--- config.mk ---
export PLATFORM = asap7
export DESIGN_NAME = eep_seq
export DESIGN_NICKNAME = d
export VERILOG_FILES = /design/src/rtl/eep_seq_pkg.sv /design/src/rtl/eep_rr_arb.sv /design/src/rtl/eep_seq.sv
export SDC_FILE = /design/constraint.sdc
export NUM_CORES = 1
export LEC_CHECK = 0
export BUFFER_PORTS_ARGS = -buffer_cell BUFx4_ASAP7_75t_R
export CORE_MARGIN = 1
export CORE_UTILIZATION = 45
export CORNER = BC
export CTS_BUF_LIST = BUFx8_ASAP7_75t_R
export CTS_CLUSTER_DIAMETER = 15
export DETAILED_ROUTE_END_ITERATION = 7
export PLACE_DENSITY = 0.7
export SYNTH_ARGS = -nofsm -noshare
export SYNTH_HDL_FRONTEND = slang
export SYNTH_HIERARCHICAL = 1
export SYNTH_MINIMUM_KEEP_SIZE = 0
export SYNTH_SLANG_ARGS = --single-unit
--- constraint.sdc ---
# times in ps, capacitances in fF
create_clock -name clk -period 230 [get_ports clk]
set_input_delay 11.5 -clock clk [delete_from_list [all_inputs] [get_ports clk]]
set_output_delay 11.5 -clock clk [all_outputs]
set_load 1 [all_outputs]
--- src/rtl/eep_seq_pkg.sv ---
// Shared types and constants for the EEPROM access sequencer.
// EEP_WR_VERIFY_EN adds the VFY state used for the write read-back check.
package eep_seq_pkg;

  localparam int EEP_DW = 14;
  localparam int EEP_AW = 2;

  localparam int RD_CYC_DEF    = 4;
  localparam int SETUP_CYC_DEF = 2;
  localparam int PMP_CYC_DEF   = 2400000;
  localparam int REC_CYC_DEF   = 2;

  typedef enum logic [2:0] {
    IDLE     = 3'd0,
    RD       = 3'd1,
    WR_SETUP = 3'd2,
    WR_PUMP  = 3'd3,
`ifdef EEP_WR_VERIFY_EN
    REC      = 3'd4,
    VFY      = 3'd5
`else
    REC      = 3'd4
`endif
  } state_t;

  function automatic int max_of(input int a, input int b);
    return (a > b) ? a : b;
  endfunction

  // States in which the EEPROM chip select is driven low.
  function automatic logic cs_active(input state_t s);
    case (s)
      RD, WR_SETUP, WR_PUMP: return 1'b1;
`ifdef EEP_WR_VERIFY_EN
      VFY:                   return 1'b1;
`endif
      default:               return 1'b0;
    endcase
  endfunction

endpackage

--- src/rtl/eep_rr_arb.sv ---
// Two-requester round-robin arbiter. The winner is combinational; the
// priority pointer flips to the other requester whenever a grant is taken.
module eep_rr_arb
  import eep_seq_pkg::*;
(
  input  logic       clk,
  input  logic       rst,
  input  logic [1:0] req,
  input  logic       take,
  output logic [1:0] win,
  output logic       win_idx,
  output logic       any
);

  logic ptr;

  // Pick the pointer requester if it asks, otherwise the other one.
  always_comb begin
    any     = |req;
    win_idx = req[ptr] ? ptr : ~ptr;
    win     = '0;
    if (any) win[win_idx] = 1'b1;
  end

  // Pointer moves away from whoever was just granted.
  always_ff @(posedge clk) begin
    if (rst) ptr <= 1'b0;
    else if (take && any) ptr <= ~win_idx;
  end

endmodule

--- src/rtl/eep_seq.sv ---
// EEPROM access sequencer: round-robin between two requesters, drives the
// EEPROM pins, holds the charge pump for the programming window.
// Optional write read-back check is enabled with EEP_WR_VERIFY_EN.
//
// state    | meaning
// IDLE     | no access, arbitrate pending requests
// RD       | cs low for RD_CYC cycles, capture read data on the last one
// WR_SETUP | cs low, r_w_n low, addr/data settling before the pump
// WR_PUMP  | charge pump on for PMP_CYC cycles
// REC      | cs high recovery for REC_CYC cycles
// VFY      | automatic read-back of the just-written word (optional)
module eep_seq
  import eep_seq_pkg::*;
#(
  parameter int RD_CYC    = RD_CYC_DEF,
  parameter int SETUP_CYC = SETUP_CYC_DEF,
  parameter int PMP_CYC   = PMP_CYC_DEF,
  parameter int REC_CYC   = REC_CYC_DEF
) (
  input  logic              clk,
  input  logic              rst,
  input  logic [1:0]        req,
  input  logic [1:0]        r_w_n,
  input  logic [EEP_AW-1:0] addr0,
  input  logic [EEP_AW-1:0] addr1,
  input  logic [EEP_DW-1:0] wdata0,
  input  logic [EEP_DW-1:0] wdata1,
  input  logic [EEP_DW-1:0] eep_rd_data,
  output logic [1:0]        gnt,
  output logic [1:0]        done,
  output logic [EEP_DW-1:0] rd_data,
  output logic              busy,
  output logic              verify_err,
  output logic              eep_cs_n,
  output logic              eep_r_w_n,
  output logic [EEP_AW-1:0] eep_addr,
  output logic [EEP_DW-1:0] eep_wdata,
  output logic              chrg_pmp_en
);

  localparam int CMAX = max_of(max_of(RD_CYC, SETUP_CYC), max_of(PMP_CYC, REC_CYC));
  localparam int CW   = $clog2(CMAX + 1);

  localparam logic [CW-1:0] RD_LD    = CW'(RD_CYC - 1);
  localparam logic [CW-1:0] SETUP_LD = CW'(SETUP_CYC - 1);
  localparam logic [CW-1:0] PMP_LD   = CW'(PMP_CYC - 1);
  localparam logic [CW-1:0] REC_LD   = CW'(REC_CYC - 1);

  state_t          state, state_nxt;
  logic [CW-1:0]   cnt, cnt_nxt;
  logic            own, own_nxt;
  logic            take, fin, cap, hold_rec;
  logic [1:0]      arb_win;
  logic            arb_idx, arb_any;

  logic [1:0]        gnt_nxt, done_nxt;
  logic [EEP_DW-1:0] rd_data_nxt, eep_wdata_nxt;
  logic [EEP_AW-1:0] eep_addr_nxt;
  logic              verr_nxt;

`ifdef EEP_WR_VERIFY_EN
  logic vfy_pend, vfy_pend_nxt;
`endif

  eep_rr_arb u_arb (
    .clk     (clk),
    .rst     (rst),
    .req     (req),
    .take    (take),
    .win     (arb_win),
    .win_idx (arb_idx),
    .any     (arb_any)
  );

  // State register, down-counter and access owner.
  always_ff @(posedge clk) begin
    if (rst) begin
      state <= IDLE;
      cnt   <= '0;
      own   <= 1'b0;
`ifdef EEP_WR_VERIFY_EN
      vfy_pend <= 1'b0;
`endif
    end else begin
      state <= state_nxt;
      cnt   <= cnt_nxt;
      own   <= own_nxt;
`ifdef EEP_WR_VERIFY_EN
      vfy_pend <= vfy_pend_nxt;
`endif
    end
  end

  // Next-state logic; each state reloads the counter on exit and
  // leaves on terminal count.
  always_comb begin
    state_nxt = state;
    cnt_nxt   = (cnt == '0) ? '0 : cnt - 1'b1;
    take      = 1'b0;
    fin       = 1'b0;
    cap       = 1'b0;
`ifdef EEP_WR_VERIFY_EN
    vfy_pend_nxt = vfy_pend;
`endif
    case (state)
      IDLE: begin
        cnt_nxt = '0;
        if (arb_any) begin
          take      = 1'b1;
          state_nxt = r_w_n[arb_idx] ? RD : WR_SETUP;
          cnt_nxt   = r_w_n[arb_idx] ? RD_LD : SETUP_LD;
        end
      end
      RD: if (cnt == '0) begin
        state_nxt = REC;
        cnt_nxt   = REC_LD;
        fin       = 1'b1;
        cap       = 1'b1;
      end
      WR_SETUP: if (cnt == '0) begin
        state_nxt = WR_PUMP;
        cnt_nxt   = PMP_LD;
      end
      WR_PUMP: if (cnt == '0) begin
        state_nxt = REC;
        cnt_nxt   = REC_LD;
`ifdef EEP_WR_VERIFY_EN
        vfy_pend_nxt = 1'b1;
`else
        fin = 1'b1;
`endif
      end
      REC: if (cnt == '0) begin
`ifdef EEP_WR_VERIFY_EN
        if (vfy_pend) begin
          state_nxt = VFY;
          cnt_nxt   = RD_LD;
        end else begin
          state_nxt = IDLE;
        end
`else
        state_nxt = IDLE;
`endif
      end
`ifdef EEP_WR_VERIFY_EN
      VFY: if (cnt == '0) begin
        state_nxt    = REC;
        cnt_nxt      = REC_LD;
        fin          = 1'b1;
        cap          = 1'b1;
        vfy_pend_nxt = 1'b0;
      end
`endif
      default: state_nxt = IDLE;
    endcase
  end

  // Next output values, derived from the upcoming state so every pin is a flop.
  always_comb begin
    own_nxt = take ? arb_idx : own;
`ifdef EEP_WR_VERIFY_EN
    hold_rec = (state_nxt == REC) && vfy_pend_nxt;
    verr_nxt = fin && (state == VFY) && (eep_rd_data != eep_wdata);
`else
    hold_rec = 1'b0;
    verr_nxt = 1'b0;
`endif
    gnt_nxt = '0;
    if (cs_active(state_nxt) || hold_rec) gnt_nxt[own_nxt] = 1'b1;
    done_nxt = '0;
    if (fin) done_nxt[own] = 1'b1;
    rd_data_nxt   = cap ? eep_rd_data : rd_data;
    eep_addr_nxt  = take ? (arb_idx ? addr1 : addr0) : eep_addr;
    eep_wdata_nxt = take ? (arb_idx ? wdata1 : wdata0) : eep_wdata;
  end

  // Output registers.
  always_ff @(posedge clk) begin
    if (rst) begin
      gnt         <= '0;
      done        <= '0;
      rd_data     <= '0;
      busy        <= 1'b0;
      verify_err  <= 1'b0;
      eep_cs_n    <= 1'b1;
      eep_r_w_n   <= 1'b1;
      eep_addr    <= '0;
      eep_wdata   <= '0;
      chrg_pmp_en <= 1'b0;
    end else begin
      gnt         <= gnt_nxt;
      done        <= done_nxt;
      rd_data     <= rd_data_nxt;
      busy        <= (state_nxt != IDLE);
      verify_err  <= verr_nxt;
      eep_cs_n    <= ~cs_active(state_nxt);
      eep_r_w_n   <= ~((state_nxt == WR_SETUP) || (state_nxt == WR_PUMP));
      eep_addr    <= eep_addr_nxt;
      eep_wdata   <= eep_wdata_nxt;
      chrg_pmp_en <= (state_nxt == WR_PUMP);
    end
  end

  logic unused_win;
  assign unused_win = ^arb_win;

endmodule
==> impl_metrics.json, run 1 <==
{
  "status": "finished, final reports clean",
  "drive_above_1_share": 0.582,
  "synthesis.nets": 398,
  "coreArea_sq_um": 100,
  "synth.avg_cell_area_sq_um": 0.133,
  "critPathKind": "flip-flop to flip-flop",
  "p_int_mw": 2.00,
  "final_cell_area_sq_um": 59.5,
  "nFillCells": 532,
  "drt-pass1-iter-count": 2,
  "gp_congestion": 0.519,
  "setup_viol": 0,
  "clk_latency_ps": 40,
  "ir_drop_v": 0.0161,
  "yosysWarnings": 33,
  "required_ps": 268,
  "slowest_delay_ps": 48,
  "grt_pass1_wl_mm": 1.46,
  "fin_setup_tns_ps": 0,
  "num_antenna_cells": 0,
  "grt_max_degree": 28,
  "whs_path_depth": 3,
  "track_usage": 0.0750,
  "start_util": 0.458,
  "drt_wl_total_microns": 870,
  "hold_viol": 0,
  "power.leakage_nw": 41.8,
  "p_switching_mw": 1.02,
  "grt_pass1_vias": 3263,
  "r2r_cells": 5,
  "cts-buffers-inserted": 9,
  "postPlaceCellArea_sq_um": 56.0,
  "nets": 504,
  "worst-path-buf-inv": 0,
  "cts_buffer_depth": 2,
  "htree_levels": 3,
  "slowest_stage": "DFFHQNx1",
  "netlist_area_sq_um": 45.9,
  "path_clk_slew_ps": 12,
  "cts.sinks": 65,
  "ctsResizeCount": 0,
  "grt.overflow.total": 0,
  "wl_per_cell_microns": 1.64,
  "startpoint_type": "flip-flop",
  "num_rows": 37,
  "die-area_sq_um": 147,
  "switching_share": 0.338,
  "avgViaCountPerCell": 6.14,
  "relSlewSlack": 0.800,
  "final_common_cell": "BUFx4",
  "mostFrequentLayoutCells": "BUFx4, DFFHQNx1, INVx1",
  "path_delay_family": "simple AND/OR/NAND/NOR gates",
  "hold_class": "input pin to flip-flop",
  "combPwrFrac": 0.595,
  "cts_tree": "built",
  "finalCritPeriodShare": 0.941,
  "power_frac_seq": 0.277,
  "fin_crit_ps": 217,
  "cp_max_fo": 18,
  "fmax_mhz": 4620,
  "pwr-share-clk": 0.128,
  "drc": 0,
  "io_buffers": 89,
  "syn_to_final_growth_pct": 29.6,
  "drv_slew": 0,
  "die_h_microns": 12.1,
  "synth_cells": 346,
  "rsz0062_at_grt": "no",
  "drv_cap": 0,
  "worstPathCellList": "AND4x2 -> AND2x4 -> AND5x2 -> NAND2x2 -> OA211x2",
  "drt_iter0_markers": 71,
  "num_vias": 3261,
  "ant_nets": 0,
  "critPathCaptureType": "flip-flop",
  "tightest_slew_ps": 64.1,
  "skew_ps": 2.73,
  "die_width_microns": 12.1,
  "power.density_nw_per_um2": 50900,
  "crit_cells": 5,
  "cts_root_buf": "BUFx8",
  "critical_path_arrival_ps": 254,
  "pin_count": 91,
  "hpwlAfterDp_microns": 644
}
[final cells by class]
cell class | instances | area, sq um | share of cell area
Timing Repair Buffer | 114 | 11.1 | 0.186
Tie cell | 1 | 0.0437 | 0.000735
Clock buffer | 10 | 1.75 | 0.0294
Sequential cell | 65 | 19.0 | 0.318
Inverter | 49 | 2.16 | 0.0362
Tap cell | 74 | 2.16 | 0.0362
Clock inverter | 6 | 0.510 | 0.00857
Multi-Input combinational cell | 212 | 22.9 | 0.384
[stage by stage]
step | hold slack [ps] | setup slack (ps) | total power, mW | utilization | instances
floorplan | 15.8 | 16.1 | 2.40 | - | 346
global placement | 29.4 | 15.2 | 2.64 | 0.559 | 498
detailed placement | 29.5 | 10.9 | 2.65 | 0.559 | 498
CTS | 1.97 | 15.8 | 3.05 | 0.593 | 531
global route | 2.51 | 7.85 | 3.14 | 0.593 | 531
finish | 2.27 | 13.5 | 3.03 | 0.593 | 531
[tightest hold or removal path: cells and delay by family]
family        cells  cell delay, ps
buf+inv           2              30
simple gates      1              11
[routing by layer]
layer | wire length, microns | GRT usage | vias up
M1 | - | - | 1370
M2 | 377 | 0.170 | 1688
M6 | 0 | 0 | 0
M7 | 0 | 0 | -
M5 | 48 | 0.0296 | 2
M4 | 48 | 0.0246 | 62
M3 | 396 | 0.143 | 139
[power by group through the flow]
stage	Sequential, mW	Combinational, mW	Clock [mW]
2_1_floorplan	0.850	1.55	0
3_3_place_gp	0.852	1.79	0
3_5_place_dp	0.854	1.80	0
4_1_cts	0.839	1.81	0.394
5_1_grt	0.847	1.89	0.407
6_report	0.838	1.80	0.389
[registers in the layout, summed over array words and instances (netlist names)]
name / cells
u_arb/ptr: 1
chrg_pmp_en: 1
cnt: 22
eep_wdata: 14
rd_data: 14
gnt: 2
state: 3
busy: 1
eep_cs_n: 1
own: 1
done: 2
eep_addr: 2
eep_r_w_n: 1
[worst paths after layout]
check / startpoint / endpoint / slack [ps]
setup reg to reg: cnt[0]$_SDFF_PP0_ / rd_data[12]$_SDFFE_PP0P_ / 13
hold / removal: rst / own$_SDFF_PP0_ / 2
hold reg to reg: own$_SDFF_PP0_ / done[0]$_SDFF_PP0_ / 42
setup / recovery: cnt[0]$_SDFF_PP0_ / rd_data[12]$_SDFFE_PP0P_ / 13
[repair_timing]
action / in CTS / in global routing
hold buffers: 17 / 0
setup buffers: 0 / 0
hold endpoints to repair: 18 / 0
(Power assumes the default switching activity.)
==> run 2, diff against run 1 <==
clock period = 225 ps   (was 230 ps; I/O delays follow)
==> run 2 against run 1 <==
  * Critical path depth stayed put
  * Via count up 2.0%
  * Power rose by 2.1%
  * First-iteration DRC count grew 21%
  * Sequential share of layout area hardly changed
  * Clock-buffer cell count decreased by 1
  * Hold slack improved by 0.57 ps
  * Combinational power increased by 3%
  * Clock power decreased by 3%
  * Register-to-register slack lost 3 ps
  * Largest power group unchanged
==> impl_metrics.json, run 2 (synthesis results as in run 1) <==
{
  "r2r_end": "rd_data[13]$_SDFFE_PP0P_",
  "cts_buffer_depth": 2,
  "power_mw": 3.09,
  "grt_pass1_wl_mm": 1.44,
  "cts.sinks": 65,
  "relSlewSlack": 0.817,
  "finalCritPeriodShare": 0.952,
  "fin_setup_tns_ps": 0,
  "pwr-share-clk": 0.122,
  "required_ps": 262,
  "final_common_cell": "BUFx4",
  "switching_share": 0.340,
  "io_buffers": 89,
  "wl_m2_microns": 364,
  "cts-buffers-inserted": 9,
  "avgViaCountPerCell": 6.23,
  "combPwrFrac": 0.602,
  "drv_cap": 0,
  "nets": 507,
  "track_usage": 0.0745,
  "num_rows": 37,
  "power.density_nw_per_um2": 51900,
  "skew_ps": 3.39,
  "hold_viol": 0,
  "cp_max_fo": 18,
  "critPathCaptureType": "flip-flop",
  "hold_class": "input pin to flip-flop",
  "num_vias": 3327,
  "mostFrequentLayoutCells": "BUFx4, DFFHQNx1, INVx1",
  "reg2reg_slack_ps": 11,
  "status": "finished, final reports clean",
  "drt-pass1-iter-count": 2,
  "r2r_cells": 5,
  "regMostFlops": "cnt",
  "num_antenna_cells": 0,
  "critPathKind": "flip-flop to flip-flop",
  "coreArea_sq_um": 100,
  "p_switching_mw": 1.05,
  "drc": 0,
  "fin_crit_ps": 214,
  "syn_to_final_growth_pct": 29.8,
  "hpwlAfterDp_microns": 636,
  "pin_count": 91,
  "r2r_start": "cnt[12]$_SDFF_PP0_",
  "critical_path_arrival_ps": 252,
  "power.leakage_nw": 41.9,
  "power_frac_seq": 0.276,
  "rsz0062_at_grt": "no",
  "die_width_microns": 12.1,
  "grt_pass1_vias": 3215,
  "drt_iter0_markers": 86,
  "htree_levels": 3,
  "wl_per_cell_microns": 1.62,
  "ir_drop_v": 0.0124,
  "clk_latency_ps": 41,
  "wl_m3_microns": 388,
  "hold_start": "rst",
  "ant_nets": 0,
  "drive_above_1_share": 0.585,
  "fmax_mhz": 4670,
  "start_util": 0.458,
  "route.m4.wl_microns": 59,
  "drt_wl_total_microns": 863,
  "die_h_microns": 12.1,
  "hold_slack_ps": 2.84,
  "setup_viol": 0,
  "whs_path_depth": 3,
  "path_clk_slew_ps": 12,
  "cts_root_buf": "BUFx8",
  "drv_slew": 0,
  "hold_end": "own$_SDFF_PP0_",
  "grt.overflow.total": 0,
  "cts_setup_buffers": 0,
  "die-area_sq_um": 147,
  "tightest_slew_ps": 58.6,
  "gp_congestion": 0.522,
  "p_int_mw": 2.04,
  "grt_max_degree": 29,
  "largest_register_ffs": 22,
  "cts_tree": "built",
  "startpoint_type": "flip-flop",
  "top_regs": "cnt x22, eep_wdata x14, rd_data x14"
}
run 2: cell count changes in the layout (fill, tap and decap cells not counted):
cell	before	now
INVx4	0	1
BUFx6f	1	0
BUFx3	7	11
INVx3	2	1
INVx5	3	1
BUFx8	10	9
INVx6	0	1
INVx2	2	4
run 2: stage by stage:
stage,area [sq um],std cells,setup slack (ps),util
2_1_floorplan,45.9,346,11.1,-
3_3_place_gp,56.2,501,9.85,0.561
3_5_place_dp,56.2,501,6.96,0.561
4_1_cts,59.6,534,12.5,0.594
5_1_grt,59.6,534,5.91,0.594
6_report,59.6,534,10.8,0.594
run 2: worst max path at each step:
stage / startpoint / endpoint / slack [ps] / cells after the start
after CTS: cnt[0]$_SDFF_PP0_ / rd_data[13]$_SDFFE_PP0P_ / 13 / 5
final: cnt[12]$_SDFF_PP0_ / rd_data[13]$_SDFFE_PP0P_ / 11 / 5
after detailed placement: cnt[0]$_SDFF_PP0_ / rd_data[8]$_SDFFE_PP0P_ / 7 / 5
after floorplan: u_arb/ptr$_SDFFE_PP0P_ / busy$_SDFF_PP0_ / 11 / 8
after global placement: cnt[0]$_SDFF_PP0_ / rd_data[8]$_SDFFE_PP0P_ / 10 / 5
after global routing: cnt[12]$_SDFF_PP0_ / rd_data[13]$_SDFFE_PP0P_ / 6 / 5
run 2: routing by layer:
| metal | vias to the layer above | share of wire | GRT usage |
|---|---|---|---|
| M1 | 1376 | - | - |
| M2 | 1698 | 0.42 | 0.178 |
| M3 | 184 | 0.45 | 0.134 |
| M4 | 69 | 0.068 | 0.0230 |
| M5 | 0 | 0.059 | 0.0330 |
| M6 | 0 | 0 | 0 |
| M7 | - | 0 | 0 |
run 2: cell type report:
cell class                 count  area [sq um]
tap                           74          2.16
fill                         536          40.7
multi-input combinational    212          22.9
timing repair buffer         117          11.3
clock buffer                   9          1.57
tie                            1        0.0437
inverter                      49          2.16
sequential                    65          19.0
clock inverter                 7         0.554
run 2: worst max-delay path, cell delays in order (launching register included):
cell      delay [ps]
DFFHQNx1          46
AND4x2            37
AND2x4            19
AND5x2            48
NAND2x2           26
OA211x2           31
run 2: power groups by stage:
stage	clock [mW]	sequential (mW)	combinational (mW)
after floorplan	0	0.869	1.58
after CTS	0.381	0.855	1.87
after global routing	0.397	0.864	1.95
after detailed placement	0	0.871	1.86
final	0.377	0.854	1.86
after global placement	0	0.869	1.85
run 2: timing repair:
item,in CTS,in global routing
gates resized for setup,0,0
endpoints found under the hold margin,18,0
hold buffers,17,0
==> run 3, diff against run 2 <==
PLACE_DENSITY = not set   (was 0.7)
PLACE_DENSITY_LB_ADDON = 0.08   (was not set)
==> run 3 against run 2 <==
  * Clock power rose by 2%
  * Largest power group unchanged
  * Critical path depth rose by 1
  * Highest routed layer unchanged
  * Utilization rose by 0.15 points
  * Final cell count rose by 0.19%
==> impl_metrics.json, run 3 (synthesis results as in run 1) <==
{
  "critPathKind": "flip-flop to flip-flop",
  "power.density_nw_per_um2": 51900,
  "die_width_microns": 12.1,
  "nets": 508,
  "status": "finished, final reports clean",
  "num_rows": 37,
  "cts_root_buf": "BUFx8",
  "ctsResizeCount": 0,
  "start_util": 0.458,
  "whs_path_depth": 3,
  "r2r_cells": 6,
  "regMostFlops": "cnt",
  "wl_m2_microns": 378,
  "largest_register_ffs": 22,
  "r2r_start": "cnt[12]$_SDFF_PP0_",
  "route.m4.wl_microns": 54,
  "crit_cells": 6,
  "worstPathCellList": "AND4x2 -> AND2x4 -> AND5x2 -> BUFx6f -> AO21x1 -> OA211x2",
  "power.leakage_nw": 42.1,
  "die_h_microns": 12.1,
  "drt_wl_total_microns": 888,
  "hold_start": "rst",
  "startpoint_type": "flip-flop",
  "top_regs": "cnt x22, eep_wdata x14, rd_data x14",
  "slowest_delay_ps": 46,
  "path_delay_family": "simple AND/OR/NAND/NOR gates",
  "grt.overflow.total": 0,
  "drt-pass1-iter-count": 2,
  "ir_drop_v": 0.0152,
  "r2r_end": "rd_data[6]$_SDFFE_PP0P_",
  "cts_tree": "built",
  "avgViaCountPerCell": 6.09,
  "fmax_mhz": 4810,
  "cts-buffers-inserted": 9,
  "wl_per_cell_microns": 1.66,
  "worst-path-buf-inv": 1,
  "hold_end": "own$_SDFF_PP0_",
  "reg2reg_slack_ps": 17,
  "die-area_sq_um": 147,
  "track_usage": 0.0762,
  "num_antenna_cells": 0,
  "drv_slew": 0,
  "cp_max_fo": 10,
  "grt_pass1_wl_mm": 1.48,
  "wl_m3_microns": 403,
  "grt_max_degree": 21,
  "fin_setup_tns_ps": 0,
  "skew_ps": 3.30,
  "critical_path_arrival_ps": 241,
  "num_vias": 3258,
  "clk_latency_ps": 41,
  "gp_congestion": 0.531,
  "coreArea_sq_um": 100,
  "hold_viol": 0,
  "drv_cap": 0,
  "pin_count": 91,
  "power_mw": 3.10,
  "hold_slack_ps": 2.15,
  "hpwlAfterDp_microns": 647,
  "drc": 0,
  "drive_above_1_share": 0.586,
  "mostFrequentLayoutCells": "BUFx4, DFFHQNx1, INVx1",
  "critPathCaptureType": "flip-flop",
  "cts.sinks": 65,
  "relSlewSlack": 0.784,
  "tightest_slew_ps": 69.0,
  "drt_iter0_markers": 82,
  "syn_to_final_growth_pct": 30.1,
  "nFillCells": 549,
  "fin_crit_ps": 208,
  "slowest_stage": "DFFHQNx1",
  "rsz0062_at_grt": "no",
  "htree_levels": 3,
  "fin_util": 0.596,
  "ant_nets": 0,
  "setup_viol": 0,
  "top_layer": "M5",
  "path_clk_slew_ps": 13,
  "grt_pass1_vias": 3334,
  "hold_class": "input pin to flip-flop",
  "io_buffers": 89,
  "required_ps": 258,
  "cts_buffer_depth": 2,
  "finalCritPeriodShare": 0.925,
  "final_common_cell": "BUFx4"
}
[run 3: changes by cell type in the layout (fill, tap and decap cells not counted), sizes merged]
cell / delta
BUF: +1
[run 3: final cells by class]
class | count | area, sq um | area share
multi-input cells | 212 | 22.9 | 0.383
flip-flops and latches | 65 | 19.0 | 0.317
clock buffers | 9 | 1.57 | 0.0263
clock inverters | 7 | 0.554 | 0.00927
inverters | 49 | 2.16 | 0.0361
well taps | 74 | 2.16 | 0.0361
repair buffers | 118 | 11.4 | 0.191
tie cells | 1 | 0.0437 | 0.000732
[run 3: repair_timing]
| item | in CTS | in global routing |
|---|---|---|
| setup buffers | 0 | 0 |
| hold endpoints to repair | 18 | 0 |
| hold buffers | 17 | 0 |
[run 3: stage by stage]
stage	worst slack (ps)	area, sq um	std cells
4_1_cts	18.1	59.8	535
3_5_place_dp	12.8	56.4	502
2_1_floorplan	11.1	45.9	346
5_1_grt	11.1	59.8	535
3_3_place_gp	14.9	56.4	502
6_report	16.9	59.8	535
[run 3: layer usage]
metal,vias to the layer above,track usage
M1,1378,-
M2,1666,0.171
M7,-,0
M4,66,0.0254
M5,0,0.0307
M3,148,0.147
M6,0,0
[run 3: worst max-delay path by stage]
stage / from / endpoint / slack (ps)
after floorplan: u_arb/ptr$_SDFFE_PP0P_ / busy$_SDFF_PP0_ / 11
after global placement: cnt[0]$_SDFF_PP0_ / rd_data[7]$_SDFFE_PP0P_ / 15
after detailed placement: cnt[0]$_SDFF_PP0_ / rd_data[7]$_SDFFE_PP0P_ / 13
after CTS: cnt[0]$_SDFF_PP0_ / rd_data[6]$_SDFFE_PP0P_ / 18
after global routing: cnt[12]$_SDFF_PP0_ / rd_data[6]$_SDFFE_PP0P_ / 11
final: cnt[12]$_SDFF_PP0_ / rd_data[6]$_SDFFE_PP0P_ / 17
[run 3: power by group]
group	internal, mW	switching [mW]
registers	0.759	0.0951
clock network	0.197	0.186
logic	1.09	0.774
total	2.04	1.05
[run 3: tightest hold or removal path, cell delays in order]
cell and delay [ps]:
BUFx2 11, BUFx4 20, NOR2x1 11
